Note: the PDK is modified. The flow below ran on IHP SG13G2 with a modified .lib file, in which the cells' delays, pin capacitances and power were randomly rescaled. The results are therefore not those of the original IHP SG13G2. The other PDK files (.lef, .gds, wire RC) are unchanged.

===== src/rtl/bus_demux_1x2.sv =====
// -----------------------------------------------------------------------------
// bus_demux_1x2
//
// Routes a single data-memory request from the core to either RAM (port 0)
// or MMIO (port 1), chosen by comparing the request address against
// SPLIT_ADDR. Only one transaction is outstanding at a time. The selected
// target's response is returned to the core through a 2:1 mux steered by the
// latched select. A target that never acknowledges is closed with an error
// response after TIMEOUT cycles of held request.
//
// Ports
//   clk, rst_n         clock (rising edge), asynchronous active-low reset
//   m_req/m_we         core request valid / store(1) or load(0)
//   m_addr/m_wdata     core request address / store data
//   m_ready            high while idle and able to accept a request
//   m_rvalid           one-cycle response strobe
//   m_rdata/m_err      load data (0 for stores and errors) / timeout flag,
//                      held after the strobe until the next response
//   s0_* / s1_*        target request channels (req/we/addr/wdata out,
//                      ack/rdata in); req held until ack or timeout
// -----------------------------------------------------------------------------
module bus_demux_1x2 #(
    parameter int            AW         = 32,
    parameter int            DW         = 32,
    parameter logic [AW-1:0] SPLIT_ADDR = AW'(32'h8000_0000),
    parameter int            TIMEOUT    = 16
) (
    input  logic          clk,
    input  logic          rst_n,

    input  logic          m_req,
    input  logic          m_we,
    input  logic [AW-1:0] m_addr,
    input  logic [DW-1:0] m_wdata,
    output logic          m_ready,
    output logic          m_rvalid,
    output logic [DW-1:0] m_rdata,
    output logic          m_err,

    output logic          s0_req,
    output logic          s0_we,
    output logic [AW-1:0] s0_addr,
    output logic [DW-1:0] s0_wdata,
    input  logic          s0_ack,
    input  logic [DW-1:0] s0_rdata,

    output logic          s1_req,
    output logic          s1_we,
    output logic [AW-1:0] s1_addr,
    output logic [DW-1:0] s1_wdata,
    input  logic          s1_ack,
    input  logic [DW-1:0] s1_rdata
);

    // Counter only needs to reach TIMEOUT-1; keep at least one bit.
    localparam int CW = (TIMEOUT > 2) ? $clog2(TIMEOUT) : 1;
    localparam logic [CW-1:0] CNT_LAST = CW'(TIMEOUT - 1);

    typedef enum logic [1:0] {
        IDLE = 2'd0,
        BUSY = 2'd1,
        RESP = 2'd2
    } state_t;

    state_t          state_q;
    logic            sel_q;
    logic            we_q;
    logic [AW-1:0]   addr_q;
    logic [DW-1:0]   wdata_q;
    logic [CW-1:0]   cnt_q;
    logic [DW-1:0]   rdata_q;
    logic            err_q;

    logic            selAck;
    logic [DW-1:0]   selRdata;

    // Return path: the latched select picks which target's ack/rdata the
    // FSM listens to, so an ack from the other port can never complete
    // the transaction.
    always_comb begin
        selAck   = 1'b0;
        selRdata = '0;
        if (sel_q) begin
            selAck   = s1_ack;
            selRdata = s1_rdata;
        end else begin
            selAck   = s0_ack;
            selRdata = s0_rdata;
        end
    end

    // Transaction FSM. Acks are only looked at in BUSY; new requests only
    // in IDLE. An ack on the final BUSY cycle takes priority over timeout.
    always_ff @(posedge clk or negedge rst_n) begin
        if (!rst_n) begin
            state_q <= IDLE;
            sel_q   <= 1'b0;
            we_q    <= 1'b0;
            addr_q  <= '0;
            wdata_q <= '0;
            cnt_q   <= '0;
            rdata_q <= '0;
            err_q   <= 1'b0;
        end else begin
            case (state_q)
                IDLE: begin
                    if (m_req) begin
                        we_q    <= m_we;
                        addr_q  <= m_addr;
                        wdata_q <= m_wdata;
                        sel_q   <= (m_addr >= SPLIT_ADDR);
                        cnt_q   <= '0;
                        state_q <= BUSY;
                    end
                end
                BUSY: begin
                    if (selAck) begin
                        rdata_q <= we_q ? '0 : selRdata;
                        err_q   <= 1'b0;
                        state_q <= RESP;
                    end else if (cnt_q == CNT_LAST) begin
                        rdata_q <= '0;
                        err_q   <= 1'b1;
                        state_q <= RESP;
                    end else begin
                        cnt_q <= cnt_q + 1'b1;
                    end
                end
                RESP: begin
                    state_q <= IDLE;
                end
                default: begin
                    state_q <= IDLE;
                end
            endcase
        end
    end

    assign m_ready  = (state_q == IDLE);
    assign m_rvalid = (state_q == RESP);
    assign m_rdata  = rdata_q;
    assign m_err    = err_q;

    // Both ports see the latched address/data; only the selected port gets
    // req and we, so the idle target never observes a write strobe.
    assign s0_req   = (state_q == BUSY) && !sel_q;
    assign s1_req   = (state_q == BUSY) &&  sel_q;
    assign s0_we    = we_q && !sel_q;
    assign s1_we    = we_q &&  sel_q;
    assign s0_addr  = addr_q;
    assign s1_addr  = addr_q;
    assign s0_wdata = wdata_q;
    assign s1_wdata = wdata_q;

endmodule

===== config.mk =====
export PLATFORM = ihp-sg13g2
export DESIGN_NAME = bus_demux_1x2
export DESIGN_NICKNAME = d
export VERILOG_FILES = /design/src/rtl/bus_demux_1x2.sv
export SDC_FILE = /design/constraint.sdc
export NUM_CORES = 1
export LEC_CHECK = 0
export CAP_MARGIN = 20
export CORE_ASPECT_RATIO = 0.9
export CORE_UTILIZATION = 48
export DETAILED_ROUTE_END_ITERATION = 6
export DONT_BUFFER_PORTS = 1
export LIB_FILES = /design/modified/sg13g2_stdcell_typ_1p20V_25C.lib
export PLACE_DENSITY = 0.69
export SLEW_MARGIN = 20
export SYNTH_ARGS = -nofsm -noshare
export SYNTH_HDL_FRONTEND = slang
export SYNTH_SLANG_ARGS = --single-unit

===== constraint.sdc =====
create_clock -name clk -period 0.98 [get_ports clk]
set_input_delay 0.294 -clock clk [delete_from_list [all_inputs] [get_ports clk]]
set_output_delay 0.294 -clock clk [all_outputs]
set_load 0.03 [all_outputs]

===== ihp-sg13g2_excerpts/config.mk =====
# Some lines of ihp-sg13g2/config.mk
# A value set with ?= is a default, which the design's own settings replace.
export DONT_USE_CELLS += \
sg13g2_lgcp_1 \
sg13g2_sighold \
sg13g2_slgcp_1 \
sg13g2_dfrbp_2
export MIN_ROUTING_LAYER    ?= Metal2
export MAX_ROUTING_LAYER    ?= Metal5

===== ihp-sg13g2_excerpts/tech.lef =====
# Some lines of ihp-sg13g2/lef/sg13g2_tech.lef
LAYER Metal1
  TYPE ROUTING ;
  DIRECTION HORIZONTAL ;
  PITCH 0.42 ;
  WIDTH 0.16 ;
END Metal1
LAYER Metal2
  TYPE ROUTING ;
  DIRECTION VERTICAL ;
  PITCH 0.48 ;
  WIDTH 0.20 ;
END Metal2
LAYER Metal3
  TYPE ROUTING ;
  DIRECTION HORIZONTAL ;
  PITCH 0.42 ;
  WIDTH 0.20 ;
END Metal3
LAYER Metal4
  TYPE ROUTING ;
  DIRECTION VERTICAL ;
  PITCH 0.48 ;
  WIDTH 0.20 ;
END Metal4
LAYER Metal5
  TYPE ROUTING ;
  DIRECTION HORIZONTAL ;
  PITCH 0.42 ;
  WIDTH 0.20 ;
END Metal5
# Some lines of ihp-sg13g2/lef/sg13g2_stdcell.lef
SITE CoreSite
  CLASS CORE ;
  SIZE 0.48 BY 3.78 ;
END CoreSite

===== ihp-sg13g2_excerpts/setRC.tcl =====
# Some lines of ihp-sg13g2/setRC.tcl
# kohm/um and pF/um, for estimates until the routed wires are extracted.
set_layer_rc -layer Metal2 -resistance 2.53519E-03 -capacitance 1.69121E-04
set_layer_rc -layer Metal3 -resistance 1.54329E-03 -capacitance 1.82832E-04
set_layer_rc -layer Metal4 -resistance 6.31424E-04 -capacitance 1.66454E-04
set_layer_rc -layer Metal5 -resistance 6.84051E-04 -capacitance 8.57431E-05
set_wire_rc -signal -resistance 2.07259E-03 -capacitance 1.73072E-04
set_wire_rc -clock -resistance 2.48603E-03 -capacitance 1.44812E-04

===== ihp-sg13g2_excerpts/modified/cells.lib =====
/* modified .lib (not the original values) */
/* Excerpt of the modified library that the flow read. It holds, for a selection of cell families,
   the type with the most instances after synthesis of the first run. Some cells of the worst setup
   path after synthesis of the first run are included. Delay tables are given for some arcs of that
   path, cut to the rows and columns near its slews and loads. Further tables are examples, with
   their first few index points only. Everything else is left out. */
/* /design/modified/sg13g2_stdcell_typ_1p20V_25C.lib (modified) */
library (sg13g2_stdcell_typ_1p20V_25C) {
  delay_model : table_lookup;
  capacitive_load_unit (1,pf);
  leakage_power_unit : "1pW";
  time_unit : "1ns";
  voltage_unit : "1V";
  input_threshold_pct_fall : 50;
  input_threshold_pct_rise : 50;
  nom_voltage : 1.2;
  output_threshold_pct_fall : 50;
  output_threshold_pct_rise : 50;
  slew_lower_threshold_pct_fall : 20;
  slew_lower_threshold_pct_rise : 20;
  slew_upper_threshold_pct_fall : 80;
  slew_upper_threshold_pct_rise : 80;
  power_lut_template (POWER_7x7ds1) {
    variable_1 : input_transition_time;
    variable_2 : total_output_net_capacitance;
  }
  lu_table_template (TIMING_DELAY_7x7ds1) {
    variable_1 : input_net_transition;
    variable_2 : total_output_net_capacitance;
  }
  power_lut_template (passive_POWER_7x1ds1) {
    variable_1 : input_transition_time;
  }
  cell (sg13g2_a21o_1) {
    area : 12.7008;
    cell_leakage_power : 194.704;
    pin (X) {
      direction : "output";
      function : "((A1*A2)+B1)";
      timing () {
        related_pin : "A1";
        timing_sense : positive_unate;
        timing_type : combinational;
        cell_rise (TIMING_DELAY_7x7ds1) {
          index_1 ("0.0186, 0.0966");
          index_2 ("0.001, 0.0234");
          values ( \
            "0.0823841, 0.154489", \
            "0.118976, 0.191208" \
          );
        }
      }
    }
    pin (A1) {
      direction : "input";
      capacitance : 0.00345133;
    }
    pin (A2) {
      direction : "input";
      capacitance : 0.00356532;
    }
    pin (B1) {
      direction : "input";
      capacitance : 0.00334217;
    }
  }
  cell (sg13g2_and2_1) {
    area : 9.072;
    cell_leakage_power : 176.141;
    pin (X) {
      direction : "output";
      function : "(A*B)";
      timing () {
        related_pin : "A";
        timing_sense : positive_unate;
        timing_type : combinational;
        cell_rise (TIMING_DELAY_7x7ds1) {
          index_1 ("0.0186, 0.0966, 0.174");
          index_2 ("0.0234, 0.039");
          values ( \
            "0.153993, 0.203815", \
            "0.191799, 0.241534", \
            "0.216822, 0.266815" \
          );
        }
      }
    }
    pin (A) {
      direction : "input";
      capacitance : 0.00310192;
    }
    pin (B) {
      direction : "input";
      capacitance : 0.00309407;
    }
  }
  cell (sg13g2_buf_1) {
    area : 7.2576;
    cell_leakage_power : 129.071;
    pin (X) {
      direction : "output";
      function : "A";
      timing () {
        related_pin : "A";
        timing_sense : positive_unate;
        timing_type : combinational;
        cell_rise (TIMING_DELAY_7x7ds1) {
          index_1 ("0.0186, 0.0966, 0.174");
          index_2 ("0.0234, 0.039");
          values ( \
            "0.108396, 0.149358", \
            "0.140274, 0.181302", \
            "0.160532, 0.201482" \
          );
        }
      }
      internal_power () {
        related_pin : "A";
        rise_power (POWER_7x7ds1) {
          index_1 ("0.0186, 0.0966, 0.174");
          index_2 ("0.001, 0.0234");
          values ( \
            "0.00508583, 0.00545073", \
            "0.00484431, 0.00514341", \
            "0.00487813, 0.00509754" \
          );
        }
      }
    }
    pin (A) {
      direction : "input";
      capacitance : 0.00190125;
    }
  }
  cell (sg13g2_buf_8) {
    area : 23.5872;
    pin (X) {
      direction : "output";
      function : "A";
      timing () {
        related_pin : "A";
        timing_sense : positive_unate;
        timing_type : combinational;
        cell_rise (TIMING_DELAY_7x7ds1) {
          index_1 ("0.0186, 0.0966, 0.174");
          index_2 ("0.001, 0.1872");
          values ( \
            "0.0525182, 0.120988", \
            "0.0880578, 0.157633", \
            "0.111179, 0.182601" \
          );
        }
      }
    }
    pin (A) {
      direction : "input";
      capacitance : 0.00719526;
    }
  }
  cell (sg13g2_dfrbpq_1) {
    area : 48.9888;
    cell_leakage_power : 760.669;
    pin (Q) {
      direction : "output";
      function : "IQ";
      timing () {
        related_pin : "CLK";
        timing_sense : non_unate;
        timing_type : rising_edge;
        cell_rise (TIMING_DELAY_7x7ds1) {
          index_1 ("0.0186, 0.0966");
          index_2 ("0.001, 0.0234, 0.039");
          values ( \
            "0.154749, 0.21934, 0.262223", \
            "0.191944, 0.257105, 0.300103" \
          );
        }
      }
    }
    pin (CLK) {
      direction : "input";
      capacitance : 0.00240962;
      internal_power () {
        rise_power (passive_POWER_7x1ds1) {
          index_1 ("0.0186, 0.0966, 0.174");
          values ( \
            "0.0115991, 0.0111935, 0.0112212" \
          );
        }
      }
    }
    pin (D) {
      direction : "input";
      capacitance : 0.00123507;
    }
    pin (RESET_B) {
      direction : "input";
      capacitance : 0.00442539;
    }
    ff (IQ,IQN) {
      clear : "RESET_B'";
      clocked_on : "CLK";
      next_state : "D";
    }
  }
  cell (sg13g2_inv_1) {
    area : 5.4432;
    cell_leakage_power : 143.647;
    pin (Y) {
      direction : "output";
      function : "!(A)";
      timing () {
        related_pin : "A";
        timing_sense : negative_unate;
        timing_type : combinational;
        cell_rise (TIMING_DELAY_7x7ds1) {
          index_1 ("0.0186, 0.0966, 0.174");
          index_2 ("0.001, 0.0234, 0.039");
          values ( \
            "0.0259115, 0.10697, 0.161453", \
            "0.0501901, 0.160498, 0.217151", \
            "0.0623187, 0.202898, 0.266159" \
          );
        }
      }
    }
    pin (A) {
      direction : "input";
      capacitance : 0.00352696;
    }
  }
  cell (sg13g2_mux2_1) {
    area : 18.144;
    cell_leakage_power : 436.02;
    pin (X) {
      direction : "output";
      function : "(!S*A0)+(S*A1)";
      timing () {
        related_pin : "A0";
        timing_sense : positive_unate;
        timing_type : combinational;
        cell_rise (TIMING_DELAY_7x7ds1) {
          index_1 ("0.0186, 0.0966, 0.174");
          index_2 ("0.001, 0.0234, 0.039");
          values ( \
            "0.100314, 0.189982, 0.246345", \
            "0.145406, 0.235497, 0.291982", \
            "0.176091, 0.267316, 0.323983" \
          );
        }
      }
      internal_power () {
        related_pin : "S";
        rise_power (POWER_7x7ds1) {
          index_1 ("0.0186, 0.0966");
          index_2 ("0.001, 0.0234");
          values ( \
            "0.0087137, 0.00907908", \
            "0.00862601, 0.00897286" \
          );
        }
      }
    }
    pin (A0) {
      direction : "input";
      capacitance : 0.00239127;
    }
    pin (A1) {
      direction : "input";
      capacitance : 0.00248076;
    }
    pin (S) {
      direction : "input";
      capacitance : 0.00434327;
    }
  }
  cell (sg13g2_nand2_1) {
    area : 7.2576;
    cell_leakage_power : 160.054;
    pin (Y) {
      direction : "output";
      function : "!(A*B)";
      timing () {
        related_pin : "A";
        timing_sense : negative_unate;
        timing_type : combinational;
        cell_rise (TIMING_DELAY_7x7ds1) {
          index_1 ("0.0186, 0.0966, 0.174");
          index_2 ("0.001, 0.0234");
          values ( \
            "0.01772, 0.067751", \
            "0.0340904, 0.10102", \
            "0.0422599, 0.12738" \
          );
        }
      }
    }
    pin (A) {
      direction : "input";
      capacitance : 0.0024819;
    }
    pin (B) {
      direction : "input";
      capacitance : 0.00256118;
    }
  }
  cell (sg13g2_nor2b_1) {
    area : 9.072;
    cell_leakage_power : 248.793;
    pin (Y) {
      direction : "output";
      function : "!(A+!B_N)";
      timing () {
        related_pin : "A";
        timing_sense : negative_unate;
        timing_type : combinational;
        cell_rise (TIMING_DELAY_7x7ds1) {
          index_1 ("0.0186, 0.0966");
          index_2 ("0.001, 0.0234, 0.039");
          values ( \
            "0.0314366, 0.149598, 0.229848", \
            "0.0518461, 0.18099, 0.261342" \
          );
        }
      }
    }
    pin (A) {
      direction : "input";
      capacitance : 0.00266037;
    }
    pin (B_N) {
      direction : "input";
      capacitance : 0.002062;
    }
  }
  cell (sg13g2_o21ai_1) {
    area : 9.072;
    cell_leakage_power : 200.091;
    pin (Y) {
      direction : "output";
      function : "!((A1+A2)*B1)";
      timing () {
        related_pin : "A1";
        timing_sense : negative_unate;
        timing_type : combinational;
        cell_rise (TIMING_DELAY_7x7ds1) {
          index_1 ("0.0186, 0.0966, 0.174");
          index_2 ("0.001, 0.0234");
          values ( \
            "0.0782046, 0.261644", \
            "0.111558, 0.299557", \
            "0.133244, 0.332005" \
          );
        }
      }
    }
    pin (A1) {
      direction : "input";
      capacitance : 0.00310183;
    }
    pin (A2) {
      direction : "input";
      capacitance : 0.00307335;
    }
    pin (B1) {
      direction : "input";
      capacitance : 0.00295286;
    }
  }
}

(results with the modified .lib)
## Word-level counts from Yosys, hierarchy flattened

Cells that the tools add are included.

- Bits in registers: 105
- Output and inout port bits: 167

- Add/sub/neg operators: 1
- $lt $le $gt $ge: 1
- Equal/unequal tests: 7
- Multiplexer cells: 15
- Reductions and logical operators: 12

Operators with widths:

| kind | number |
|---|---|
| $mux 32 | 4 |
| $ge 32x32->1 const B | 1 |
| $mux 4 | 3 |
| $pmux 4 s2 | 1 |
| $mux 2 | 3 |
| $ne 2x2->1 const B | 3 |
| $reduce_and 2->1 | 3 |
| $add 4x1->4 const B | 1 |
| $eq 4x4->1 const B | 1 |
| $logic_and 1x1->1 | 4 |
| $pmux 2 s2 | 1 |
| $reduce_and 4->1 | 1 |
| $reduce_bool 2->1 | 2 |
| $mux 1 | 3 |
| $ne 3x3->1 const B | 1 |
| $eq 2x1->1 const B | 1 |
| $eq 2x2->1 const B | 1 |
| $logic_not 2->1 | 1 |
| $logic_not 1->1 | 1 |

## Depth between registers and ports, before layout

Gate-level depths: netlist of the first run.

- Depth in word-level cells: 4
- Depth in mapped cells: 7
- Depth with buffers taken out: 4

## Worst setup path after synthesis of the first run

Ideal clock, no wire load.

- Path type: reg2out
- Start: reg sel_q
- End: out s1_req
- Arrival time: 0.762 ns
- Setup slack: -0.076 ns
- Stages on the path, launching flop included: 5
- Path buffers: 3
- Cell sequence: dfrbpq_1 buf_8 buf_1 buf_1 and2_1

- Cells in the longest elaborated chain, start to end: 1

Ends and longest elaborated chain:

| element | line | source |
|---|---|---|
| start: declaration | 66 | `logic sel_q;` |
| start signal: assignment | 111 | `sel_q <= (m_addr >= SPLIT_ADDR);` |
| $logic_and 1x1->1 | 147 | `assign s1_req = (state_q == BUSY) && sel_q;` |
| end: declaration | 47 | `output logic s1_req,` |

No other way between the ends.

## Final worst setup path of the first run

- Start: reg state_q[0]
- End: out s1_req

- Cells in the longest elaborated chain, start to end: 2

Ends and longest elaborated chain:

| element | line | source |
|---|---|---|
| start: declaration | 65 | `state_t state_q;` |
| start signal: assignment | 96 | `state_q <= IDLE;` |
| start signal: assignment | 113 | `state_q <= BUSY;` |
| start signal: assignment | 120 | `state_q <= RESP;` |
| $eq 2x1->1 | 147 |  |
| $logic_and 1x1->1 | 147 |  |

No other way between the ends.

## Cells and area after synthesis of the first run, for the excerpt's cell types

Instances and area:

| library cell | number | area of all instances (um^2) |
|---|---|---|
| dfrbpq_1 | 104 | 5094.8 |
| buf_1 | 85 | 616.9 |
| mux2_1 | 66 | 1197.5 |
| nor2b_1 | 36 | 326.6 |
| a21o_1 | 33 | 419.1 |
| o21ai_1 | 6 | 54.4 |
| nand2_1 | 6 | 43.5 |
| buf_8 | 4 | 94.3 |
| and2_1 | 3 | 27.2 |
| inv_1 | 3 | 16.3 |
| other types (10) | 81 | 753.0 |
| all cells | 427 | 8643.8 |

## Slew, load and delay along the worst setup path after synthesis of the first run

Ideal clock, no wire load.

- Path type: reg2out
- Launch clock arrival: 0.0000 ns

Arc by arc:

| library cell | timing arc | edge in and out | slew at the input (ns) | fanout | load (pF) | cell delay (ns) | arrival at the output (ns) |
|---|---|---|---|---|---|---|---|
| dfrbpq_1 | CLK to Q | rise to rise | 0.0000 | 3 | 0.0112 | 0.1751 | 0.1751 |
| buf_8 | A to X | rise to rise | 0.0556 | 7 | 0.0159 | 0.0749 | 0.2501 |
| buf_1 | A to X | rise to rise | 0.0219 | 10 | 0.0265 | 0.1178 | 0.3679 |
| buf_1 | A to X | rise to rise | 0.1091 | 10 | 0.0332 | 0.1692 | 0.5371 |
| and2_1 | A to X | rise to rise | 0.1348 | 1 | 0.0300 | 0.2252 | 0.7623 |

- Arrival time: 0.7623 ns
- Data required time: 0.6860 ns
- Setup slack: -0.0763 ns

(results with the modified .lib)
==> impl_table.tex, run 1 <==
\begin{tabular}{lr}
\hline
Metric & Value \\
\hline
\multicolumn{2}{l}{\textbf{Die}} \\
Number of ports placed on the die boundary & 301 \\
Std-Cell Rows & 33 \\
Effective utilization at floorplan & 49.10\% \\
Die Y-Extent & 162.3 um \\
Chip Width & 176.5 um \\
Tap Cells & 0 \\
Die ar. & 0.02864 mm2 \\
Placeable core region & 0.01760 mm2 \\
\multicolumn{2}{l}{\textbf{Route}} \\
Post-route antenna net violation count & 0 \\
Final wirelength & 17640 um \\
Iter 0 DRT Violations & 132 \\
Total iterations of the first detailed-routing run & 4 \\
Routed wire length per instance & 39.64 um \\
Count of unresolved DRC violations after routing & 0 \\
Number of vias in the routed layout & 3038 \\
Vias per cell & 6.827 \\
\multicolumn{2}{l}{\textbf{Timing}} \\
Final setup violating endpoints & 42 \\
Slew at the pin with the worst max-slew slack & 0.3103 ns \\
Final hold vios & 0 \\
Total negative slack & -3.318 ns \\
Final Critical Period & 1.115 ns \\
Largest clock skew in the final design & 0.008065 ns \\
Final period utilization & 113.8\% \\
Setup slack after layout & -0.1350 ns \\
Relative max-transition margin & 87.62\% \\
Pins over their fanout limit & 1 \\
Setup repair after global routing missed its margin & yes \\
Number of pins exceeding their max-slew limit in the final report & 0 \\
Highest Clock Rate & 0.8969 GHz \\
\multicolumn{2}{l}{\textbf{Final layout}} \\
Final standard cell area without fillers & 0.009916 mm2 \\
Area added between synthesis and finish & 14.71\% \\
Fin cells & 445 \\
Layout cell share with drive strength beyond 1 & 19.78\% \\
Final core utilization & 56.33\% \\
Number of nets in the layout & 573 \\
Antenna cell count & 0 \\
\multicolumn{2}{l}{\textbf{Run status}} \\
Violations in the final reports & fanout limit, setup timing \\
Run status & finished, violations left \\
\multicolumn{2}{l}{\textbf{Pwr}} \\
LEAKAGE & 791.0 nW \\
Internal Pwr Total & 13.41 mW \\
Clock Power Share & 16.8\% \\
Power Dens Cells & 2026 mW/mm2 \\
Switching part of the total & 33.25\% \\
Switching pwr & 6.680 mW \\
Combinational Power Share & 20.5\% \\
Flop pwr share & 62.7\% \\
Largest voltage drop on the vdd net & 31.50 mV \\
\multicolumn{2}{l}{\textbf{Clock network}} \\
Cell chosen for the clock root & sg13g2\_buf\_8 \\
CTS buffer count & 17 \\
Maximum count of clock buffers along a single path & 2 \\
Clock insertion delay at the later pin of the skew report & 0.25 ns \\
H-Tree Level Count & 4 \\
CTS tree & done \\
Number of clock sinks & 104 \\
Clk pin slew, worst setup/hold paths & 0.03 ns \\
\multicolumn{2}{l}{\textbf{Placement}} \\
Cell count after placement & 396 \\
Placement Cell Area & 0.008383 mm2 \\
Gp weighted congestion & 0.5558 \\
Number of buffer cells added on primary ports & 0 \\
Dpl hpwl & 13740 um \\
\multicolumn{2}{l}{\textbf{Synthesis}} \\
Seq/Total Area, Yosys & 58.94\% \\
Yosys top cell area share & 58.94\% \\
Xor and xnor area share after synthesis & 0\% \\
Combinational family with the most area after synthesis & multiplexers \\
Avg Cell Area, Syn & 20.24 um2 \\
Number of warnings reported in the yosys synthesis log & 1 \\
Primary FF master, synth & sg13g2\_dfrbpq\_1 \\
Mux share of post-synthesis cell area & 13.85\% \\
Count of cell types in the netlist & 20 \\
Synth area leader & sg13g2\_dfrbpq\_1 \\
Leading post-synthesis cells by cell area & sg13g2\_dfrbpq\_1 59\%, sg13g2\_mux2\_1 14\%, sg13g2\_buf\_1 7.1\%, sg13g2\_a21o\_1 4.8\%, sg13g2\_nor2b\_1 3.8\% \\
Most common cell in the synthesized netlist & sg13g2\_dfrbpq\_1 \\
Share of the synthesized area in compound gates (AO/OA/AOI/OAI) & 9.110\% \\
Number of synthesized register bits & 104 \\
Synthesized area & 0.008644 mm2 \\
Post-synthesis share of cell area spent on and, or, nand and nor gates & 9.236\% \\
Ranking of synthesized cells by instance count & 104 x sg13g2\_dfrbpq\_1, 85 x sg13g2\_buf\_1, 66 x sg13g2\_mux2\_1, 36 x sg13g2\_nor2b\_1, 35 x sg13g2\_nor3\_1 \\
Number of cells produced by synthesis & 427 \\
Net count after synthesis & 561 \\
\multicolumn{2}{l}{\textbf{GRT}} \\
GRT overflow & 0 \\
Vias in the first global route & 3069 \\
Global-route wire length before repair & 24750 um \\
Largest net degree at the start of global routing & 105 \\
GRT Util Overall & 7.910\% \\
Antenna violations before repair & 0 \\
\multicolumn{2}{l}{\textbf{Critical path}} \\
Depth of the most critical reg-to-reg path & 6 \\
Critical Path AT & 0.82 ns \\
Crit start category & flip-flop \\
Flop2flop setup slack & -0.10 ns \\
Critical path fanouts, max & 3 \\
Launching point of the worst reg2reg path & sel\_q \\
Critical path class & flip-flop to output port \\
Required arrival time at the worst endpoint & 0.69 ns \\
Crit Reg-Reg Endpoint & m\_rdata[23] \\
Capturing element type of the critical path & output port \\
\multicolumn{2}{l}{\textbf{Job}} \\
Max-capacitance violation count & 0 \\
\multicolumn{2}{l}{\textbf{Worst hold path}} \\
Path category of the worst min-delay check & input pin to async pin \\
\hline
\end{tabular}
## state kept, by name (all words and copies together) (netlist names)
name and flops:
state_q 2, m_err 1, s0_wdata 32, s0_addr 31
we_q 1, sel_q 1, cnt_q 4, m_rdata 32
## worst max-delay path by stage
| stage | start | end | slack (ns) |
|---|---|---|---|
| 2_1_floorplan | sel_q | m_rdata[10] | -0.03 |
| 3_3_place_gp | m_req | s0_addr[8] | -0.20 |
| 3_5_place_dp | m_req | s0_addr[9] | -0.24 |
| 4_1_cts | state_q[0] | s1_req | -0.15 |
| 5_1_grt | state_q[0] | s1_req | -0.21 |
| 6_report | state_q[0] | s1_req | -0.13 |
## layout make-up
cell class	count	area [um2]
Inverter	3	18.14
Timing Repair Buffer	85	1159
Multi-Input combinational cell	228	2820
Sequential cell	104	5097
Clock buffer	25	821.9
Fill cell	872	7688
## placed cells by master (no fill, tap or decap), drive strengths merged, types with 4 or more instances in the layout
cell | Yosys | layout
nor3 | 35 | 35
nor2 | 4 | 4
a21o | 33 | 33
dfrbpq | 104 | 104
a21oi | 34 | 34
o21ai | 6 | 6
nand2 | 7 | 7
nor2b | 36 | 36
mux2 | 66 | 66
buf | 92 | 110
## stage by stage
| step | hold slack [ns] | total power [mW] | worst slack [ns] |
|---|---|---|---|
| 6_report | 0.1525 | 20.09 | -0.1350 |
| 2_1_floorplan | 0.2725 | 15.04 | -0.02806 |
| 3_5_place_dp | 0.3451 | 15.77 | -0.2426 |
| 4_1_cts | 0.1611 | 19.64 | -0.1502 |
| 3_3_place_gp | 0.3434 | 15.65 | -0.1994 |
| 5_1_grt | 0.1437 | 20.90 | -0.2102 |
## routing by layer
| layer | up-vias | track usage, % | routed length, um |
|---|---|---|---|
| Metal4 | 0 | 0.03175 | 128 |
| Metal1 | 1522 | - | - |
| Metal3 | 45 | 11.82 | 7214 |
| Metal2 | 1471 | 20.81 | 10300 |
| Metal5 | - | 0 | 0 |
## power groups by stage
stage	Clock (mW)	Combinational [mW]	Sequential, mW
6_report	3.38	4.12	12.6
3_3_place_gp	0	3.00	12.6
4_1_cts	3.44	3.58	12.6
3_5_place_dp	0	3.13	12.6
5_1_grt	3.61	4.47	12.8
2_1_floorplan	0	4.15	10.9
## cells by family after synthesis
kind of cell | Yosys count
simple gates | 89
buf+inv | 95
compound gates | 73
mux | 66
flops | 104
## critical path, cell delays in order, from the launching register on
cell and delay, ns:
sg13g2_dfrbpq_1 0.17, sg13g2_buf_2 0.07, sg13g2_nor2b_2 0.09, sg13g2_buf_1 0.07
sg13g2_and2_2 0.16
## what timing repair did
item,in CTS,in global routing
setup endpoints to repair,95,81
pin swaps,6,11
resized for setup,46,41
hold buffers,0,0
setup buffers,15,14
endpoints found under the hold margin,0,0
(Power assumes the default switching activity.)
==> run 2, diff against run 1 <==
ABC_AREA = 1   (was not set)
PLACE_DENSITY = 0.68   (was 0.69)
(results with the modified .lib)
==> impl_table.tex, run 2 <==
\begin{tabular}{lr}
\hline
Metric & Value \\
\hline
\multicolumn{2}{l}{\textbf{Synthesis}} \\
Synth area leader & sg13g2\_dfrbpq\_1 \\
Seq/Total Area, Yosys & 54.21\% \\
Avg Cell Area, Syn & 14.62 um2 \\
Ranking of synthesized cells by instance count & 110 x sg13g2\_nand2\_1, 104 x sg13g2\_dfrbpq\_1, 102 x sg13g2\_inv\_1, 76 x sg13g2\_buf\_1, 71 x sg13g2\_nand3\_1 \\
Yosys top cell area share & 54.21\% \\
Number of cells produced by synthesis & 643 \\
Synthesized area & 0.009399 mm2 \\
Net count after synthesis & 777 \\
Leading post-synthesis cells by cell area & sg13g2\_dfrbpq\_1 54\%, sg13g2\_nand2\_1 8.5\%, sg13g2\_nand3\_1 6.9\%, sg13g2\_o21ai\_1 6.2\%, sg13g2\_inv\_1 5.9\% \\
Number of synthesized register bits & 104 \\
Most common cell in the synthesized netlist & sg13g2\_nand2\_1 \\
Primary FF master, synth & sg13g2\_dfrbpq\_1 \\
Count of cell types in the netlist & 21 \\
Number of warnings reported in the yosys synthesis log & 1 \\
\multicolumn{2}{l}{\textbf{Die}} \\
Placeable core region & 0.01888 mm2 \\
Chip Width & 182.5 um \\
Die ar. & 0.03061 mm2 \\
Die Y-Extent & 167.8 um \\
Effective utilization at floorplan & 49.79\% \\
Tap Cells & 0 \\
Number of ports placed on the die boundary & 301 \\
Std-Cell Rows & 34 \\
\multicolumn{2}{l}{\textbf{Placement}} \\
Dpl hpwl & 15580 um \\
Number of buffer cells added on primary ports & 0 \\
Cell count after placement & 622 \\
Placement Cell Area & 0.009068 mm2 \\
Gp weighted congestion & 0.5686 \\
\multicolumn{2}{l}{\textbf{Clock network}} \\
CTS tree & done \\
Cell chosen for the clock root & sg13g2\_buf\_8 \\
Number of clock sinks & 104 \\
Maximum count of clock buffers along a single path & 2 \\
Count of hold buffers inserted by post-cts repair & 0 \\
Clock insertion delay at the later pin of the skew report & 0.25 ns \\
H-Tree Level Count & 4 \\
Clk pin slew, worst setup/hold paths & 0.03 ns \\
CTS buffer count & 17 \\
\multicolumn{2}{l}{\textbf{Final layout}} \\
Leading cell types in the layout, fill and taps excluded & 108 x sg13g2\_nand2\_1, 100 x sg13g2\_inv\_1, 100 x sg13g2\_dfrbpq\_1, 71 x sg13g2\_nand3\_1, 64 x sg13g2\_o21ai\_1 \\
Final standard cell area without fillers & 0.01054 mm2 \\
Number of nets in the layout & 794 \\
Fillers & 1045 \\
Antenna cell count & 0 \\
Fin cells & 666 \\
Area added between synthesis and finish & 12.14\% \\
Layout cell share with drive strength beyond 1 & 14.86\% \\
Most common library cell in the layout ignoring fill and taps & sg13g2\_nand2\_1 \\
\multicolumn{2}{l}{\textbf{Route}} \\
Vias per cell & 5.959 \\
Routed Metal2 length & 11320 um \\
Total iterations of the first detailed-routing run & 4 \\
Count of unresolved DRC violations after routing & 0 \\
Post-route antenna net violation count & 0 \\
Metal4 routed wirelength & 409 um \\
Length of routed Metal3 wiring & 8206 um \\
Final wirelength & 19940 um \\
Routed wire length per instance & 29.94 um \\
Number of vias in the routed layout & 3969 \\
Iter 0 DRT Violations & 254 \\
\multicolumn{2}{l}{\textbf{Timing}} \\
Final period utilization & 107.7\% \\
Slew at the pin with the worst max-slew slack & 0.3201 ns \\
Largest clock skew in the final design & 0.006953 ns \\
Pins over their fanout limit & 1 \\
Setup slack after layout & -0.07572 ns \\
Final hold vios & 0 \\
Final setup violating endpoints & 38 \\
Relative max-transition margin & 87.23\% \\
Setup repair after global routing missed its margin & yes \\
Final Critical Period & 1.056 ns \\
Highest Clock Rate & 0.9472 GHz \\
Number of pins exceeding their max-slew limit in the final report & 0 \\
\multicolumn{2}{l}{\textbf{Run status}} \\
Violations in the final reports & fanout limit, setup timing \\
Run status & finished, violations left \\
\multicolumn{2}{l}{\textbf{Critical path}} \\
Sequence of cells on the critical path & nor2b\_2, buf\_1, buf\_2, nand3\_1, buf\_1, buf\_2, buf\_8, buf\_16, nand3\_1, nand2\_1 \\
Slowest cell delay on critical path & 0.18 ns \\
Crit path to & m\_rdata[7] \\
Flop2flop setup slack & -0.08 ns \\
Crit Reg-Reg Endpoint & m\_rdata[7] \\
Launching point of the worst reg2reg path & state\_q[0] \\
Capturing element type of the critical path & flip-flop \\
Crit start category & flip-flop \\
Critical path fanouts, max & 8 \\
Required arrival time at the worst endpoint & 1.12 ns \\
Source of the critical timing path & state\_q[0] \\
Critical Path AT & 1.19 ns \\
Crit-path slowest cell & sg13g2\_dfrbpq\_2 \\
Depth of the most critical reg-to-reg path & 10 \\
Critical path class & flip-flop to flip-flop \\
\multicolumn{2}{l}{\textbf{Pwr}} \\
LEAKAGE & 829.6 nW \\
Largest voltage drop on the vdd net & 22.27 mV \\
Power Dens Cells & 1829 mW/mm2 \\
\multicolumn{2}{l}{\textbf{Job}} \\
Max-capacitance violation count & 0 \\
\multicolumn{2}{l}{\textbf{GRT}} \\
GRT overflow & 0 \\
GRT Util Overall & 8.520\% \\
Vias in the first global route & 4002 \\
Antenna violations before repair & 0 \\
Global-route wire length before repair & 29560 um \\
Largest net degree at the start of global routing & 105 \\
\multicolumn{2}{l}{\textbf{Worst hold path}} \\
Path category of the worst min-delay check & input pin to async pin \\
\hline
\end{tabular}
[run 2: layout make-up]
cell class / count / area (um2) / share of cell area (%)
repair buffers: 102 / 1263 / 11.98
inverters: 103 / 573.4 / 5.440
flip-flops and latches: 104 / 5102 / 48.41
multi-input cells: 332 / 2780 / 26.37
clock buffers: 25 / 821.9 / 7.798
[run 2: timing repair]
action / 4_1_cts / 5_1_grt
setup buffers: 4 / 15
pin swaps: 1 / 22
gates resized for setup: 26 / 53
setup endpoints to repair: 8 / 49
[run 2: critical path, delay by kind of cell, from the launching register on]
kind / cells / cell delay (ns)
buffers and inverters: 6 / 0.47
and+or+nand+nor: 4 / 0.30
DFF: 1 / 0.18
[run 2: report_power, final]
part	switching (mW)	internal, mW	total (mW)
Clock	1.13	2.30	3.43
Combinational	2.02	1.56	3.58
Sequential	3.63	8.63	12.3
[run 2: layer usage]
metal	vias to the layer above	global-route usage [%]	share of wire [%]
Metal5	-	0	0
Metal4	0	0.1465	2.1
Metal3	84	12.75	41
Metal2	1834	22.27	57
Metal1	2051	-	-
[run 2: logic make-up (layout without fill, tap and decap cells)]
logic type             after synthesis  count (layout)  share of synthesized area, %
DFF                                104             104                         54.21
AOI/OAI and AO/OA                   97              97                         9.363
and+or+nand+nor                    235             235                         19.94
buffers and inverters              207             230                         16.49
[run 2: worst min path at each step]
stage | endpoint | slack (ns)
floorplan | cnt_q[2] | 0.26
global placement | cnt_q[2] | 0.28
detailed placement | cnt_q[2] | 0.28
CTS | s0_addr[23] | 0.15
global route | s0_addr[17] | 0.14
finish | m_rdata[17] | 0.15
[run 2: metrics by stage]
| stage | hold slack (ns) | util [%] | setup TNS (ns) | power (mW) | setup slack (ns) |
|---|---|---|---|---|---|
| 6_report | 0.1474 | 55.83 | -1.411 | 19.28 | -0.07572 |
| 5_1_grt | 0.1405 | 55.83 | -4.840 | 20.25 | -0.1122 |
| 4_1_cts | 0.1496 | 53.13 | -0.1595 | 18.97 | -0.07489 |
| 3_5_place_dp | 0.2794 | 48.04 | 0 | 15.27 | 0.02478 |
| 3_3_place_gp | 0.2768 | 48.04 | 0 | 15.12 | 0.04090 |
| 2_1_floorplan | 0.2590 | - | 0 | 14.59 | 0.03665 |
==> run 3, diff against run 2 <==
PLACE_DENSITY = not set   (was 0.68)
PLACE_DENSITY_LB_ADDON = 0.12   (was not set)
(results with the modified .lib)
==> impl_table.tex, run 3 (synthesis results as in run 2) <==
\begin{tabular}{lr}
\hline
Metric & Value \\
\hline
\multicolumn{2}{l}{\textbf{GRT}} \\
Metal4 Resource Use GR & 0.04395\% \\
Metal3 demand-to-capacity share in global routing & 13.71\% \\
Top Usage Layer GRT & Metal2 \\
Largest net degree at the start of global routing & 105 \\
GRT Metal2 Usage & 21.37\% \\
Vias in the first global route & 4044 \\
GRT overflow & 0 \\
Antenna violations before repair & 0 \\
Global-route wire length before repair & 29330 um \\
GRT Util Overall & 8.574\% \\
\multicolumn{2}{l}{\textbf{Clock network}} \\
Clk pin slew, worst setup/hold paths & 0.03 ns \\
Clock insertion delay at the later pin of the skew report & 0.26 ns \\
CTS tree & done \\
H-Tree Level Count & 4 \\
CTS buffer count & 17 \\
Cell chosen for the clock root & sg13g2\_buf\_8 \\
Number of clock sinks & 104 \\
Maximum count of clock buffers along a single path & 2 \\
\multicolumn{2}{l}{\textbf{Final layout}} \\
Most common library cell in the layout ignoring fill and taps & sg13g2\_nand2\_1 \\
Fin cells & 661 \\
Final core utilization & 54.69\% \\
Antenna cell count & 0 \\
Area added between synthesis and finish & 9.845\% \\
Number of nets in the layout & 789 \\
Layout cell share with drive strength beyond 1 & 14.22\% \\
Leading cell types in the layout, fill and taps excluded & 108 x sg13g2\_nand2\_1, 100 x sg13g2\_inv\_1, 98 x sg13g2\_dfrbpq\_1, 71 x sg13g2\_nand3\_1, 64 x sg13g2\_o21ai\_1 \\
\multicolumn{2}{l}{\textbf{Die}} \\
Tap Cells & 0 \\
Placeable core region & 0.01888 mm2 \\
Die Y-Extent & 167.8 um \\
Effective utilization at floorplan & 49.79\% \\
Std-Cell Rows & 34 \\
Chip Width & 182.5 um \\
Die ar. & 0.03061 mm2 \\
Number of ports placed on the die boundary & 301 \\
\multicolumn{2}{l}{\textbf{Critical path}} \\
Flop2flop setup slack & -0.01 ns \\
Critical path class & flip-flop to output port \\
Crit-path slowest cell & sg13g2\_dfrbpq\_2 \\
Required arrival time at the worst endpoint & 0.69 ns \\
Slowest cell delay on critical path & 0.18 ns \\
Crit start category & flip-flop \\
Critical Path AT & 0.76 ns \\
Capturing element type of the critical path & output port \\
Sequence of cells on the critical path & nor2b\_2, inv\_2, nor2\_2, buf\_8 \\
Critical path fanouts, max & 3 \\
\multicolumn{2}{l}{\textbf{Pwr}} \\
Internal Pwr Total & 12.33 mW \\
LEAKAGE & 840.8 nW \\
Clock Power Share & 17.9\% \\
Combinational Power Share & 17.7\% \\
Switching pwr & 6.737 mW \\
Power Dens Cells & 1847 mW/mm2 \\
Largest voltage drop on the vdd net & 12.69 mV \\
Switching part of the total & 35.34\% \\
Flop pwr share & 64.4\% \\
\multicolumn{2}{l}{\textbf{Route}} \\
Number of vias in the routed layout & 3922 \\
Routed wire length per instance & 29.70 um \\
Iter 0 DRT Violations & 183 \\
Total iterations of the first detailed-routing run & 4 \\
Post-route antenna net violation count & 0 \\
Vias per cell & 5.933 \\
Count of unresolved DRC violations after routing & 0 \\
Final wirelength & 19630 um \\
\multicolumn{2}{l}{\textbf{Timing}} \\
Slew at the pin with the worst max-slew slack & 0.3064 ns \\
Largest clock skew in the final design & 0.006351 ns \\
Pins over their fanout limit & 1 \\
Final hold vios & 0 \\
Highest Clock Rate & 0.9496 GHz \\
Setup repair after global routing missed its margin & yes \\
Final Critical Period & 1.053 ns \\
Final setup violating endpoints & 11 \\
Final period utilization & 107.5\% \\
Number of pins exceeding their max-slew limit in the final report & 0 \\
Relative max-transition margin & 87.78\% \\
Setup slack after layout & -0.07311 ns \\
\multicolumn{2}{l}{\textbf{Placement}} \\
Dpl hpwl & 15450 um \\
Number of buffer cells added on primary ports & 0 \\
Gp weighted congestion & 0.5533 \\
Cell count after placement & 618 \\
\multicolumn{2}{l}{\textbf{Worst hold path}} \\
Path category of the worst min-delay check & input pin to async pin \\
\multicolumn{2}{l}{\textbf{Run status}} \\
Run status & finished, violations left \\
Violations in the final reports & fanout limit, setup timing \\
\multicolumn{2}{l}{\textbf{Job}} \\
Max-capacitance violation count & 0 \\
\hline
\end{tabular}
[run 3: final timing paths]
| check | from | end | cells past startpoint |
|---|---|---|---|
| min reg2reg | cnt_q[2] | cnt_q[2] | 2 |
| max reg2reg | state_q[0] | m_rdata[11] | 9 |
| max | state_q[0] | s1_req | 4 |
| min | rst_n | s0_wdata[2] | 0 |
| min in group clk | m_wdata[25] | s0_wdata[25] | 2 |
| max in group asynchronous | rst_n | m_rdata[5] | 0 |
[run 3: final cells by class]
type,count,area [um2]
clock buffers,25,821.9
fillers,1070,8553
inverters,103,569.7
multi-input cells,332,2794
flip-flops and latches,104,5106
repair buffers,97,1032
[run 3: critical path, delay by kind of cell (launching register included)]
family,cells,cell delay (ns)
flip-flops,1,0.18
AND/OR/NAND/NOR,2,0.17
buffers and inverters,2,0.15
[run 3: timing repair]
item | in CTS | in global routing
endpoints found under the setup margin | 35 | 96
hold buffers | 0 | 0
gates resized for setup | 30 | 38
endpoints found under the hold margin | 0 | 0
setup buffers | 8 | 12
pin swaps | 1 | 19
[run 3: power by group through the flow]
stage | logic [mW] | clock network, mW | registers [mW]
floorplan | 3.93 | 0 | 10.7
global placement | 2.74 | 0 | 12.4
detailed placement | 2.89 | 0 | 12.3
CTS | 3.14 | 3.48 | 12.3
global route | 3.85 | 3.66 | 12.5
finish | 3.37 | 3.42 | 12.3
[run 3: through the flow]
step	hold WS, ns	total power [mW]	cell area (um2)	TNS [ns]	setup WS [ns]
global route	0.1103	20.01	10320	-4.220	-0.1394
CTS	0.1441	18.95	10050	-0.2967	-0.09103
global placement	0.2795	15.10	9028	0	0.005047
detailed placement	0.2777	15.24	9028	-0.4258	-0.03417
finish	0.1345	19.06	10320	-0.2443	-0.07311
floorplan	0.2590	14.59	9399	0	0.03665
[run 3: metal layers]
metal	vias up	wire length [um]
Metal3	45	8784
Metal2	1827	10640
Metal4	0	204
Metal1	2050	-
Metal5	-	0
